$ cat src/rtl/booth_mult_seq.sv
// Sequential radix-2 Booth signed multiplier, WIDTH x WIDTH -> 2*WIDTH.
// The add/sub unit sits outside this block. Each CALC cycle this block drives
// the unit's Op/x/y, then takes its sum and overflow back in the same cycle.
// One Booth step is done per clock. Start/Busy/Done form the handshake
// toward the control unit.
module booth_mult_seq #(
   parameter int WIDTH = 16,
   parameter int CNT_W = 5
) (
   input  logic             Clk,
   input  logic             Rst,
   input  logic             Start,
   input  logic [WIDTH-1:0] A_in,
   input  logic [WIDTH-1:0] B_in,
   output logic             Busy,
   output logic             Done,
   output logic [WIDTH-1:0] ProdHi,
   output logic [WIDTH-1:0] ProdLo,
   output logic             AddOp,
   output logic [WIDTH-1:0] AddX,
   output logic [WIDTH-1:0] AddY,
   input  logic [WIDTH-1:0] AddSum,
   input  logic             AddOV
);

   typedef enum logic [1:0] {
      S_IDLE = 2'd0,
      S_CALC = 2'd1,
      S_DONE = 2'd2
   } state_t;

   state_t           r_state;
   state_t           w_next_state;

   logic [WIDTH-1:0] r_a;       // accumulator (upper half of the product)
   logic [WIDTH-1:0] r_q;       // multiplier, shifts into the lower half
   logic             r_q1;      // Booth history bit Q_-1
   logic [WIDTH-1:0] r_m;       // multiplicand
   logic [CNT_W-1:0] r_cnt;     // Booth step index
   logic [WIDTH-1:0] r_prod_hi;
   logic [WIDTH-1:0] r_prod_lo;

   logic             w_load;
   logic             w_last;
   logic             w_sgn;
   logic [WIDTH-1:0] w_a_next;
   logic [WIDTH-1:0] w_q_next;

   // Start is honoured only outside CALC, so a request during a multiply is dropped.
   assign w_load = (r_state != S_CALC) && Start;
   assign w_last = (r_state == S_CALC) && (r_cnt == CNT_W'(WIDTH - 1));

   // The add/sub result is really WIDTH+1 bits wide. Its true sign is the sum MSB
   // corrected by overflow. Without this, M = most-negative would shift in the wrong bit.
   assign w_sgn    = AddSum[WIDTH-1] ^ AddOV;
   assign w_a_next = {w_sgn, AddSum[WIDTH-1:1]};
   assign w_q_next = {AddSum[0], r_q[WIDTH-1:1]};

   // State register.
   always_ff @(posedge Clk) begin
      // NOTE: clocked state always uses non-blocking assignments. Every register then
      // samples pre-edge values, whatever the order of the statements.
      if (Rst) r_state <= S_IDLE;
      else     r_state <= w_next_state;
   end

   // Next-state logic: IDLE/DONE wait for Start; CALC runs WIDTH steps.
   always_comb begin
      // NOTE: default first, so every path assigns the signal and no latch is inferred.
      w_next_state = r_state;
      unique case (r_state)
         S_IDLE:  if (Start) w_next_state = S_CALC;
         S_CALC:  if (w_last) w_next_state = S_DONE;
         S_DONE:  w_next_state = Start ? S_CALC : S_IDLE;
         default: w_next_state = S_IDLE;
      endcase
   end

   // Adder drive: select the Booth operation from {Q[0], Q_-1}; idle at zero outside CALC.
   always_comb begin
      AddOp = 1'b0;
      AddX  = '0;
      AddY  = '0;
      if (r_state == S_CALC) begin
         AddX = r_a;
         unique case ({r_q[0], r_q1})
            2'b01:   AddY = r_m;
            2'b10: begin
               AddOp = 1'b1;
               AddY  = r_m;
            end
            default: AddY = '0;
         endcase
      end
   end

   // Datapath: load operands, do one arithmetic shift per CALC cycle, capture the product on the final step.
   always_ff @(posedge Clk) begin
      if (Rst) begin
         r_a       <= '0;
         r_q       <= '0;
         r_q1      <= 1'b0;
         r_m       <= '0;
         r_cnt     <= '0;
         r_prod_hi <= '0;
         r_prod_lo <= '0;
      end else if (w_load) begin
         r_m   <= A_in;
         r_q   <= B_in;
         r_a   <= '0;
         r_q1  <= 1'b0;
         r_cnt <= '0;
      end else if (r_state == S_CALC) begin
         r_a   <= w_a_next;
         r_q   <= w_q_next;
         r_q1  <= r_q[0];
         r_cnt <= r_cnt + CNT_W'(1);
         if (w_last) begin
            r_prod_hi <= w_a_next;
            r_prod_lo <= w_q_next;
         end
      end
   end

   assign Busy   = (r_state == S_CALC);
   assign Done   = (r_state == S_DONE);
   assign ProdHi = r_prod_hi;
   assign ProdLo = r_prod_lo;

endmodule

$ cat config.mk
export PLATFORM = ihp-sg13g2
export DESIGN_NAME = booth_mult_seq
export DESIGN_NICKNAME = d
export VERILOG_FILES = /design/src/rtl/booth_mult_seq.sv
export SDC_FILE = /design/constraint.sdc
export NUM_CORES = 1
export LEC_CHECK = 0
export BUFFER_PORTS_ARGS = -buffer_cell sg13g2_buf_2
export CORE_MARGIN = 18
export CORE_UTILIZATION = 55
export DETAILED_ROUTE_END_ITERATION = 16
export PLACE_DENSITY = 0.8
export SETUP_SLACK_MARGIN = 0.4
export SYNTH_ARGS = -nofsm -noshare
export SYNTH_HDL_FRONTEND = slang
export SYNTH_SLANG_ARGS = --single-unit
$ cat constraint.sdc
create_clock -name Clk -period 2.15 [get_ports Clk]
set_input_delay 0.1075 -clock Clk [delete_from_list [all_inputs] [get_ports Clk]]
set_output_delay 0.1075 -clock Clk [all_outputs]
set_load 0.005 [all_outputs]
==> results.yml, run 1 <==
drt:
  dr.pass1.iters: 4
  drc_errors: 0
  route.antenna.remaining_nets: 0
  vias_per_cell: 5.21
  routed_wirelength_mm: 16.3
  vias: 3822
  wl_per_cell_um: 22.2
  detail_route.iter0.violations: 282
sta:
  skew_ns: 0.00485
  finalHoldViolCount: 0
  min_period_ns: 1.57
  worst_slack_ns: 0.576
  setup_tns_ns: 0
  rsz0062_at_grt: "no"
  drv_slew: 0
  fmax_mhz: 635
  max-slew-margin-rel_pct: 89.7
  worst_pin_slew_ns: 0.259
  setup_viol: 0
  period_share_pct: 73.2
  hold_slack_ns: 0.0463
  drv_fanout: 1
place:
  placedInstanceArea_um2: 9740
  dp.final_hpwl_mm: 12.5
  dp_slack_ns: 0.752
  placed_cells: 673
  gp_congestion: 0.533
  io_buffers: 118
setup_path:
  critPathKind: "flip-flop to output port"
  path_max_fanout: 8
  cp.arrival_ns: 1.47
  r2r_slack_ns: 0.71
  start_kind: "flip-flop"
  setup.worst_path.end_class: "output port"
  worst_ep_required_time_ns: 2.04
  r2r_start: "r_state[1]"
  worstRegToRegCells: 6
  r2r_end: "r_m[3]"
grt:
  antenna_found_initial: 0
  grt.total_usage_pct: 9.09
  grt_pass1_wl_mm: 25.7
  grt_overflow: 0
  grt_pass1_vias: 3926
  grt_max_degree: 17
logic_synthesis:
  syn_inst: 456
  yosysTopAreaCell: "dfrbpq_1"
  synth_compound_gate_area_share_pct: 6.29
  avgSynthCellArea_um2: 18.0
  post_synth_and_or_nand_nor_area_fraction_pct: 22.7
  yosysSeqAreaShare_pct: 52.6
  netlist_top_cells_area: "dfrbpq_1, mux2_1, nor2b_1"
  synth_comb_area_leader: "simple AND/OR/NAND/NOR gates"
  ys_ff_latch: 88
  synth.area.mux_share_pct: 10.8
  synth_area_um2: 8200
  synth_xor_area_share_pct: 0.708
  ys_types: 31
  ys_warn_count: 1
  yosysTopAreaCellShare_pct: 52.6
min_path:
  worstHoldEndpoint: "r_a[15]"
  hold_class: "input port to flip-flop"
  min_path_cells: 4
  min-delay-start: "AddOV"
floorplan:
  die_area_um2: 25000
  die_y_um: 158
  pin_count: 119
  core_um2: 14700
  rows: 32
  tap_cells: 0
  die_x_um: 158
  start_util_pct: 55.8
finish:
  fin_nets: 780
  diodes: 0
  final_cells: 734
  areaGrowthSynthToFinish_pct: 31.3
  fin_area_um2: 10800
  final_util_pct: 73.3
  drive_above_1_share_pct: 19.6
clock_network:
  cts_buffers: 17
  clk_path_buf_depth: 2
  cts_max_level: 4
  worstSkewPairLatency_ns: 0.34
  clk_pin_slew_worst_paths_ns: 0.03
  cts_root_buf: "buf_4"
  clock-sinks: 88
  cts_tree: "done"
power:
  power.density_nw_per_um2: 334
  ir_worst_vdd_mv: 4.00
  power_mw: 3.60
  p_leak_nw: 319
run_status:
  violations: "fanout limit"
  status: "complete, but fails checks"
job:
  drv_cap: 0
## repair_timing
item                                   4_1_cts  5_1_grt
endpoints found under the hold margin       32        0
gates resized for setup                      0        0
setup buffers                                0        0
hold buffers                                36        0
## logic make-up after synthesis
family	after synthesis
buffers and inverters	42
multiplexers	49
AND/OR/NAND/NOR	216
AO/OA/AOI/OAI	56
flip-flops	88
XOR/XNOR	4
other	1
## power by group
| group | total, mW | internal [mW] | switching (mW) |
|---|---|---|---|
| Sequential | 2.31 | 2.29 | 0.0241 |
| Combinational | 0.297 | 0.145 | 0.151 |
| Clock | 0.991 | 0.572 | 0.418 |
## sequential cells by signal, summed over array words and instances (netlist names)
name,cells
ProdHi,16
ProdLo,16
r_a,16
r_cnt,5
r_m,16
r_q,16
r_q1,1
r_state,2
## cells in the final DEF, fill, tap and decap left out, types with 18 or more instances in the layout
master and count:
nor2_1 37, nor2b_1 66, tiehi 88, nor3_1 19, dlygate4sd3_1 36, and2_1 32
buf_1 47, buf_2 121, nand2_1 33, mux2_1 49, a21oi_1 36, o21ai_1 18
dfrbpq_1 88
## critical path, cell delays in order, from the launching register on
cell and delay (ns):
dfrbpq_1 0.19, nand2b_2 0.15, buf_1 0.18, nor2_2 0.08, buf_1 0.15, buf_1 0.18
and2_1 0.12, buf_2 0.08
## layer usage
layer   track usage (%)  routed length [µm]
Metal2             24.7                9030
Metal5                0                   0
Metal3             13.0                6460
Metal4                0                 827
## how the worst max path moves through the flow
stage          startpoint  cells past startpoint         to  slack, ns
3_5_place_dp     r_cnt[2]                      5  ProdHi[2]       0.75
2_1_floorplan  r_state[1]                      6  ProdHi[0]       1.22
6_report       r_state[1]                      7   AddY[12]       0.58
4_1_cts        r_state[1]                      7   AddY[12]       0.56
5_1_grt        r_state[1]                      7   AddY[13]       0.45
3_3_place_gp     r_cnt[2]                      5  ProdHi[1]       0.82
## cells in the mapped netlist
master,instances
tiehi,1
inv_1,2
a21o_1,2
and2_1,32
nand3_1,16
or2_1,1
nor2_2,1
nand2b_2,1
xnor2_1,2
nand3b_1,2
nor2b_1,66
a21oi_1,36
nor4_1,1
nor3_1,19
nand2b_1,3
dfrbpq_1,88
buf_16,3
nand2_1,33
o21ai_1,18
nor3_2,1
nor2_1,37
mux2_1,49
inv_4,1
buf_8,4
buf_4,4
buf_2,22
xor2_1,2
nand4_1,2
buf_1,5
inv_2,1
nand2_2,1
## layout make-up
type	instances	area, µm²
clock buffer	17	392
sequential	88	4310
timing repair buffer	204	2030
clock inverter	8	43.5
multi-input combinational	325	3320
inverter	4	29.0
tie	88	639
fill	652	3920
Note: power is estimated with default switching activity, not from simulation.
==> run 2: changes to the inputs <==
--- a/config.mk
+++ b/config.mk
@@ -7,9 +7,9 @@
 export LEC_CHECK = 0
 export BUFFER_PORTS_ARGS = -buffer_cell sg13g2_buf_2
 export CORE_MARGIN = 18
-export CORE_UTILIZATION = 55
+export CORE_UTILIZATION = 54
 export DETAILED_ROUTE_END_ITERATION = 16
-export PLACE_DENSITY = 0.8
+export PLACE_DENSITY = 0.79
 export SETUP_SLACK_MARGIN = 0.4
 export SYNTH_ARGS = -nofsm -noshare
 export SYNTH_HDL_FRONTEND = slang
==> constraint.sdc (replaced) <==
create_clock -name Clk -period 1.5 [get_ports Clk]
set_input_delay 0.075 -clock Clk [delete_from_list [all_inputs] [get_ports Clk]]
set_output_delay 0.075 -clock Clk [all_outputs]
set_load 0.005 [all_outputs]
==> run 2 against run 1 <==
  * The flow still finishes with violations (fanout limit)
  * Cell area up 10%
  * Count of clock-buffer cells in the layout unchanged
  * Critical endpoint unchanged
  * Setup slack worse by 0.39 ns
  * Largest cell class unchanged
==> results.yml, run 2 (synthesis gave the netlist of run 1 again) <==
finish:
  nFillCells: 522
  fin_nets: 815
  fin_area_um2: 11900
  layout_common_cells: "buf_2, tiehi, dfrbpq_1, nor2b_1, buf_1"
  drive_above_1_share_pct: 25.7
  diodes: 0
  final_cells: 769
  multi_input_area_um2: 3430
  layout_commonest_cell: "buf_2"
  areaGrowthSynthToFinish_pct: 45.0
  regArea_um2: 4310
run_status:
  violations: "fanout limit"
  status: "complete, but fails checks"
floorplan:
  tap_cells: 0
  die_area_um2: 25300
  die_x_um: 159
  start_util_pct: 55.1
  rows: 32
  core_um2: 14900
  die_y_um: 159
  pin_count: 119
power:
  p_leak_nw: 302
  power.density_nw_per_um2: 451
  ir_worst_vdd_mv: 5.20
grt:
  grt_use_metal2_pct: 26.3
  grt_overflow: 0
  grtUsagemetal4_pct: 0.410
  grt_max_degree: 17
  antenna_found_initial: 0
  grt_most_used_layer: "Metal2"
  grt_pass1_wl_mm: 27.6
  grt.total_usage_pct: 9.39
  use_metal3_pct: 12.6
  grt_pass1_vias: 4103
sta:
  drv_slew: 0
  finalHoldViolCount: 0
  skew_ns: 0.00552
  setup_viol: 0
  min_period_ns: 1.32
  max-slew-margin-rel_pct: 91.3
  fmax_mhz: 759
  setup_tns_ns: 0
  worst_pin_slew_ns: 0.218
  drv_fanout: 1
  rsz0062_at_grt: "yes"
  period_share_pct: 87.8
  worst_slack_ns: 0.183
drt:
  wl_metal3_mm: 7.06
  drt-metal2-wl_mm: 11.6
  metal4_length_um: 814
  drc_errors: 0
  route.antenna.remaining_nets: 0
  vias: 4129
  dr.pass1.iters: 4
  routed_wirelength_mm: 19.5
  wl_per_cell_um: 25.3
  detail_route.iter0.violations: 236
  vias_per_cell: 5.37
setup_path:
  setup.worst_path.end_class: "output port"
  cp.arrival_ns: 1.24
  start_kind: "flip-flop"
  r2r_slack_ns: 0.25
  path_max_fanout: 8
  r2r_start: "r_state[1]"
  r2r_end: "r_m[15]"
  worstRegToRegCells: 11
  critPathKind: "flip-flop to output port"
  worst_ep_required_time_ns: 1.42
place:
  gp_congestion: 0.532
  placedInstanceArea_um2: 9830
  io_buffers: 118
  placed_cells: 677
  dp_slack_ns: 0.259
  dp.final_hpwl_mm: 12.4
job:
  drv_cap: 0
clock_network:
  clk_pin_slew_worst_paths_ns: 0.04
  worstSkewPairLatency_ns: 0.34
  cts_root_buf: "buf_4"
  cts_tree: "done"
  clock-sinks: 88
  cts_max_level: 4
  clk_path_buf_depth: 2
  cts_buffers: 17
min_path:
  min-delay-start: "B_in[13]"
  hold_class: "input port to flip-flop"
  min_path_cells: 4
  worstHoldEndpoint: "r_q[13]"
-- run 2: changes by cell type in the layout (fill, tap and decap cells not counted), moves of 3 or more --
cell,change
buf_16,+14
buf_8,+14
nor3_1,-10
nor3_2,+10
buf_2,+6
nor2_1,-5
nor2_2,+5
buf_1,+3
-- run 2: worst max-delay path by stage --
stage / slack (ns) / endpoint / depth (start not counted) / from
floorplan: 0.57 / ProdHi[0] / 6 / r_state[1]
detailed placement: 0.26 / ProdHi[12] / 4 / r_cnt[2]
global placement: 0.32 / r_q[15] / 6 / r_state[1]
finish: 0.18 / AddY[12] / 7 / r_state[1]
CTS: 0.25 / AddY[0] / 7 / r_state[1]
global route: 0.11 / AddY[8] / 7 / r_state[1]
-- run 2: metal layers --
layer / share of wire [%] / up-vias
Metal5: 0 / -
Metal4: 4.2 / 0
Metal3: 36 / 139
Metal2: 60 / 1879
Metal1: - / 2111
-- run 2: timing repair --
action / 4_1_cts / 5_1_grt
hold buffers: 34 / 0
hold endpoints to repair: 36 / 0
gates resized for setup: 37 / 59
pin swaps: 11 / 25
setup buffers: 19 / 14
endpoints found under the setup margin: 83 / 108
-- run 2: area by class of cell --
cell class	count	share of cell area, %
sequential	88	36.3
inverter	4	0.244
tie	88	5.38
timing repair buffer	239	25.5
clock buffer	17	3.30
multi-input combinational	325	28.9
clock inverter	8	0.367
-- run 2: worst max-delay path: stages, from the launching register on --
cell      delay (ns)
dfrbpq_1        0.18
nand2b_2        0.16
buf_8           0.11
buf_16          0.07
nor2_2          0.11
buf_8           0.11
and2_1          0.09
buf_2           0.08
-- run 2: per-stage QoR --
step,hold slack (ns),util (%),power (mW)
5_1_grt,0.0201,79.9,5.53
2_1_floorplan,0.179,-,3.59
3_5_place_dp,0.247,66.1,3.70
4_1_cts,0.0101,75.6,5.24
3_3_place_gp,0.245,66.1,3.69
6_report,0.0323,79.9,5.36
-- run 2: power breakdown --
| group | total [mW] | internal (mW) | switching [mW] |
|---|---|---|---|
| Sequential | 3.31 | 3.28 | 0.0380 |
| Clock | 1.44 | 0.820 | 0.615 |
| Combinational | 0.612 | 0.340 | 0.272 |
| Total | 5.36 | 4.44 | 0.925 |
==> run 3: changes to the inputs <==
--- a/config.mk
+++ b/config.mk
@@ -7,9 +7,9 @@
 export LEC_CHECK = 0
 export BUFFER_PORTS_ARGS = -buffer_cell sg13g2_buf_2
 export CORE_MARGIN = 18
-export CORE_UTILIZATION = 54
+export CORE_UTILIZATION = 49
 export DETAILED_ROUTE_END_ITERATION = 16
-export PLACE_DENSITY = 0.79
+export PLACE_DENSITY = 0.75
 export SETUP_SLACK_MARGIN = 0.4
 export SYNTH_ARGS = -nofsm -noshare
 export SYNTH_HDL_FRONTEND = slang
==> constraint.sdc (replaced) <==
create_clock -name Clk -period 1.1 [get_ports Clk]
set_input_delay 0.055 -clock Clk [delete_from_list [all_inputs] [get_ports Clk]]
set_output_delay 0.055 -clock Clk [all_outputs]
set_load 0.005 [all_outputs]
==> run 3 against run 2 <==
  * The run ends with fanout limit, setup timing unresolved
  * Sequential power is 37% higher
  * Register-to-register slack worse by 0.41 ns
  * Global-route usage increased by 0.20 points
  * Die area up 7.9%
==> results.yml, run 3 (synthesis gave the netlist of run 1 again) <==
grt:
  grt_pass1_wl_mm: 29.5
  grt_overflow: 0
  grt.total_usage_pct: 9.59
  antenna_found_initial: 0
  grt_max_degree: 17
  grt_pass1_vias: 4325
setup_path:
  setup.worst_path.end_class: "flip-flop"
  start_kind: "flip-flop"
  critPathKind: "flip-flop to flip-flop"
  path_max_fanout: 5
  path_cells: "nand2b_2, buf_1, buf_1, buf_2, nor3_2, buf_8, buf_1, mux2_1"
  critPathMaxStageDelay_ns: 0.18
  cp_slowest_cell: "dfrbpq_1"
  path_common_cell: "buf_1"
  cp.arrival_ns: 1.47
  worst_ep_required_time_ns: 1.32
clock_network:
  clock-sinks: 88
  cts_buffers: 17
  worstSkewPairLatency_ns: 0.34
  clk_path_buf_depth: 2
  cts_root_buf: "buf_4"
  clk_pin_slew_worst_paths_ns: 0.04
  cts_max_level: 4
  cts_tree: "done"
sta:
  setup_viol: 108
  min_period_ns: 1.26
  skew_ns: 0.00765
  setup_tns_ns: -9.47
  finalHoldViolCount: 0
  drv_fanout: 1
  hold_slack_ns: 0.0101
  worst_pin_slew_ns: 0.196
  drv_slew: 0
  fmax_mhz: 796
  worst_slack_ns: -0.156
  period_share_pct: 114
  rsz0062_at_grt: "yes"
  max-slew-margin-rel_pct: 92.2
floorplan:
  tap_cells: 0
  start_util_pct: 51.1
  pin_count: 119
  core_um2: 16000
  die_area_um2: 27300
  rows: 33
  die_y_um: 165
  die_x_um: 165
drt:
  route.antenna.remaining_nets: 0
  metal4_length_mm: 1.02
  top_layer: "Metal4"
  vias: 4366
  wl_metal3_mm: 8.55
  routed_wirelength_mm: 22.0
  drt-metal2-wl_mm: 12.5
  wl_per_cell_um: 27.0
  drc_errors: 0
  vias_per_cell: 5.35
  dr.pass1.iters: 4
  detail_route.iter0.violations: 183
finish:
  drive_above_1_share_pct: 38.4
  fin_nets: 862
  layout_common_cells: "buf_2, tiehi, nor2b_1, dfrbpq_1, buf_1"
  diodes: 0
  final_cells: 816
  nFillCells: 521
  areaGrowthSynthToFinish_pct: 63.8
  layout_commonest_cell: "buf_2"
place:
  io_buffers: 118
  dp.final_hpwl_mm: 13.0
  placed_cells: 686
  gp_congestion: 0.549
run_status:
  violations: "fanout limit, setup timing"
  status: "complete, but fails checks"
job:
  drv_cap: 0
power:
  power.density_nw_per_um2: 574
  ir_worst_vdd_mv: 7.93
  p_leak_nw: 319
min_path:
  hold_class: "input port to flip-flop"
run 3: cell count changes in the layout (fill, tap and decap cells not counted), sizes merged:
| cell | previous run | this run |
|---|---|---|
| buf | 222 | 265 |
| dlygate4sd3 | 34 | 38 |
run 3: routing by layer:
layer | track usage (%) | vias up
Metal1 | - | 2209
Metal2 | 25.5 | 2022
Metal3 | 13.8 | 135
Metal4 | 0.436 | 0
Metal5 | 0 | -
run 3: area by class of cell:
class | count | area, µm² | share of cell area [%]
Clock inverter | 8 | 43.5 | 0.324
Clock buffer | 17 | 392 | 2.92
Timing Repair Buffer | 286 | 4280 | 31.9
Multi-Input combinational cell | 325 | 3680 | 27.4
Sequential cell | 88 | 4350 | 32.4
Tie cell | 88 | 639 | 4.76
Inverter | 4 | 36.3 | 0.270
run 3: worst max-delay path, delay by kind of cell, from the launching register on:
kind | cells | cell delay, ns
buf+inv | 5 | 0.50
simple gates | 2 | 0.31
flops | 1 | 0.18
mux | 1 | 0.16
run 3: final timing paths:
path	startpoint	end	cells after the start	slack [ns]
worst min-delay path	B_in[11]	r_q[11]	4	0.01
worst max register to register	r_state[1]	ProdHi[5]	8	-0.16
worst max-delay path	r_state[1]	ProdHi[5]	8	-0.16
worst min register to register	r_a[8]	r_a[8]	2	0.31
run 3: where the power goes:
group	internal (mW)	switching, mW
Sequential	4.47	0.0564
Clock	1.12	0.875
Combinational	0.710	0.476
run 3: through the flow:
step / setup slack (ns) / total power, mW / area, µm² / utilization [%]
after detailed placement: 0.0194 / 5.11 / 10100 / 63.0
after CTS: -0.112 / 7.48 / 12500 / 78.1
final: -0.156 / 7.71 / 13400 / 83.6
after global placement: 0.0633 / 5.09 / 10100 / 63.0
after floorplan: 0.197 / 4.97 / 9100 / -
after global routing: -0.228 / 7.93 / 13400 / 83.6
run 3: what timing repair did:
| item | CTS | global route |
|---|---|---|
| hold endpoints to repair | 48 | 2 |
| pin swaps | 27 | 20 |
| hold buffers | 36 | 2 |
| setup buffers | 37 | 30 |
| resized for setup | 140 | 81 |
| setup endpoints to repair | 124 | 153 |
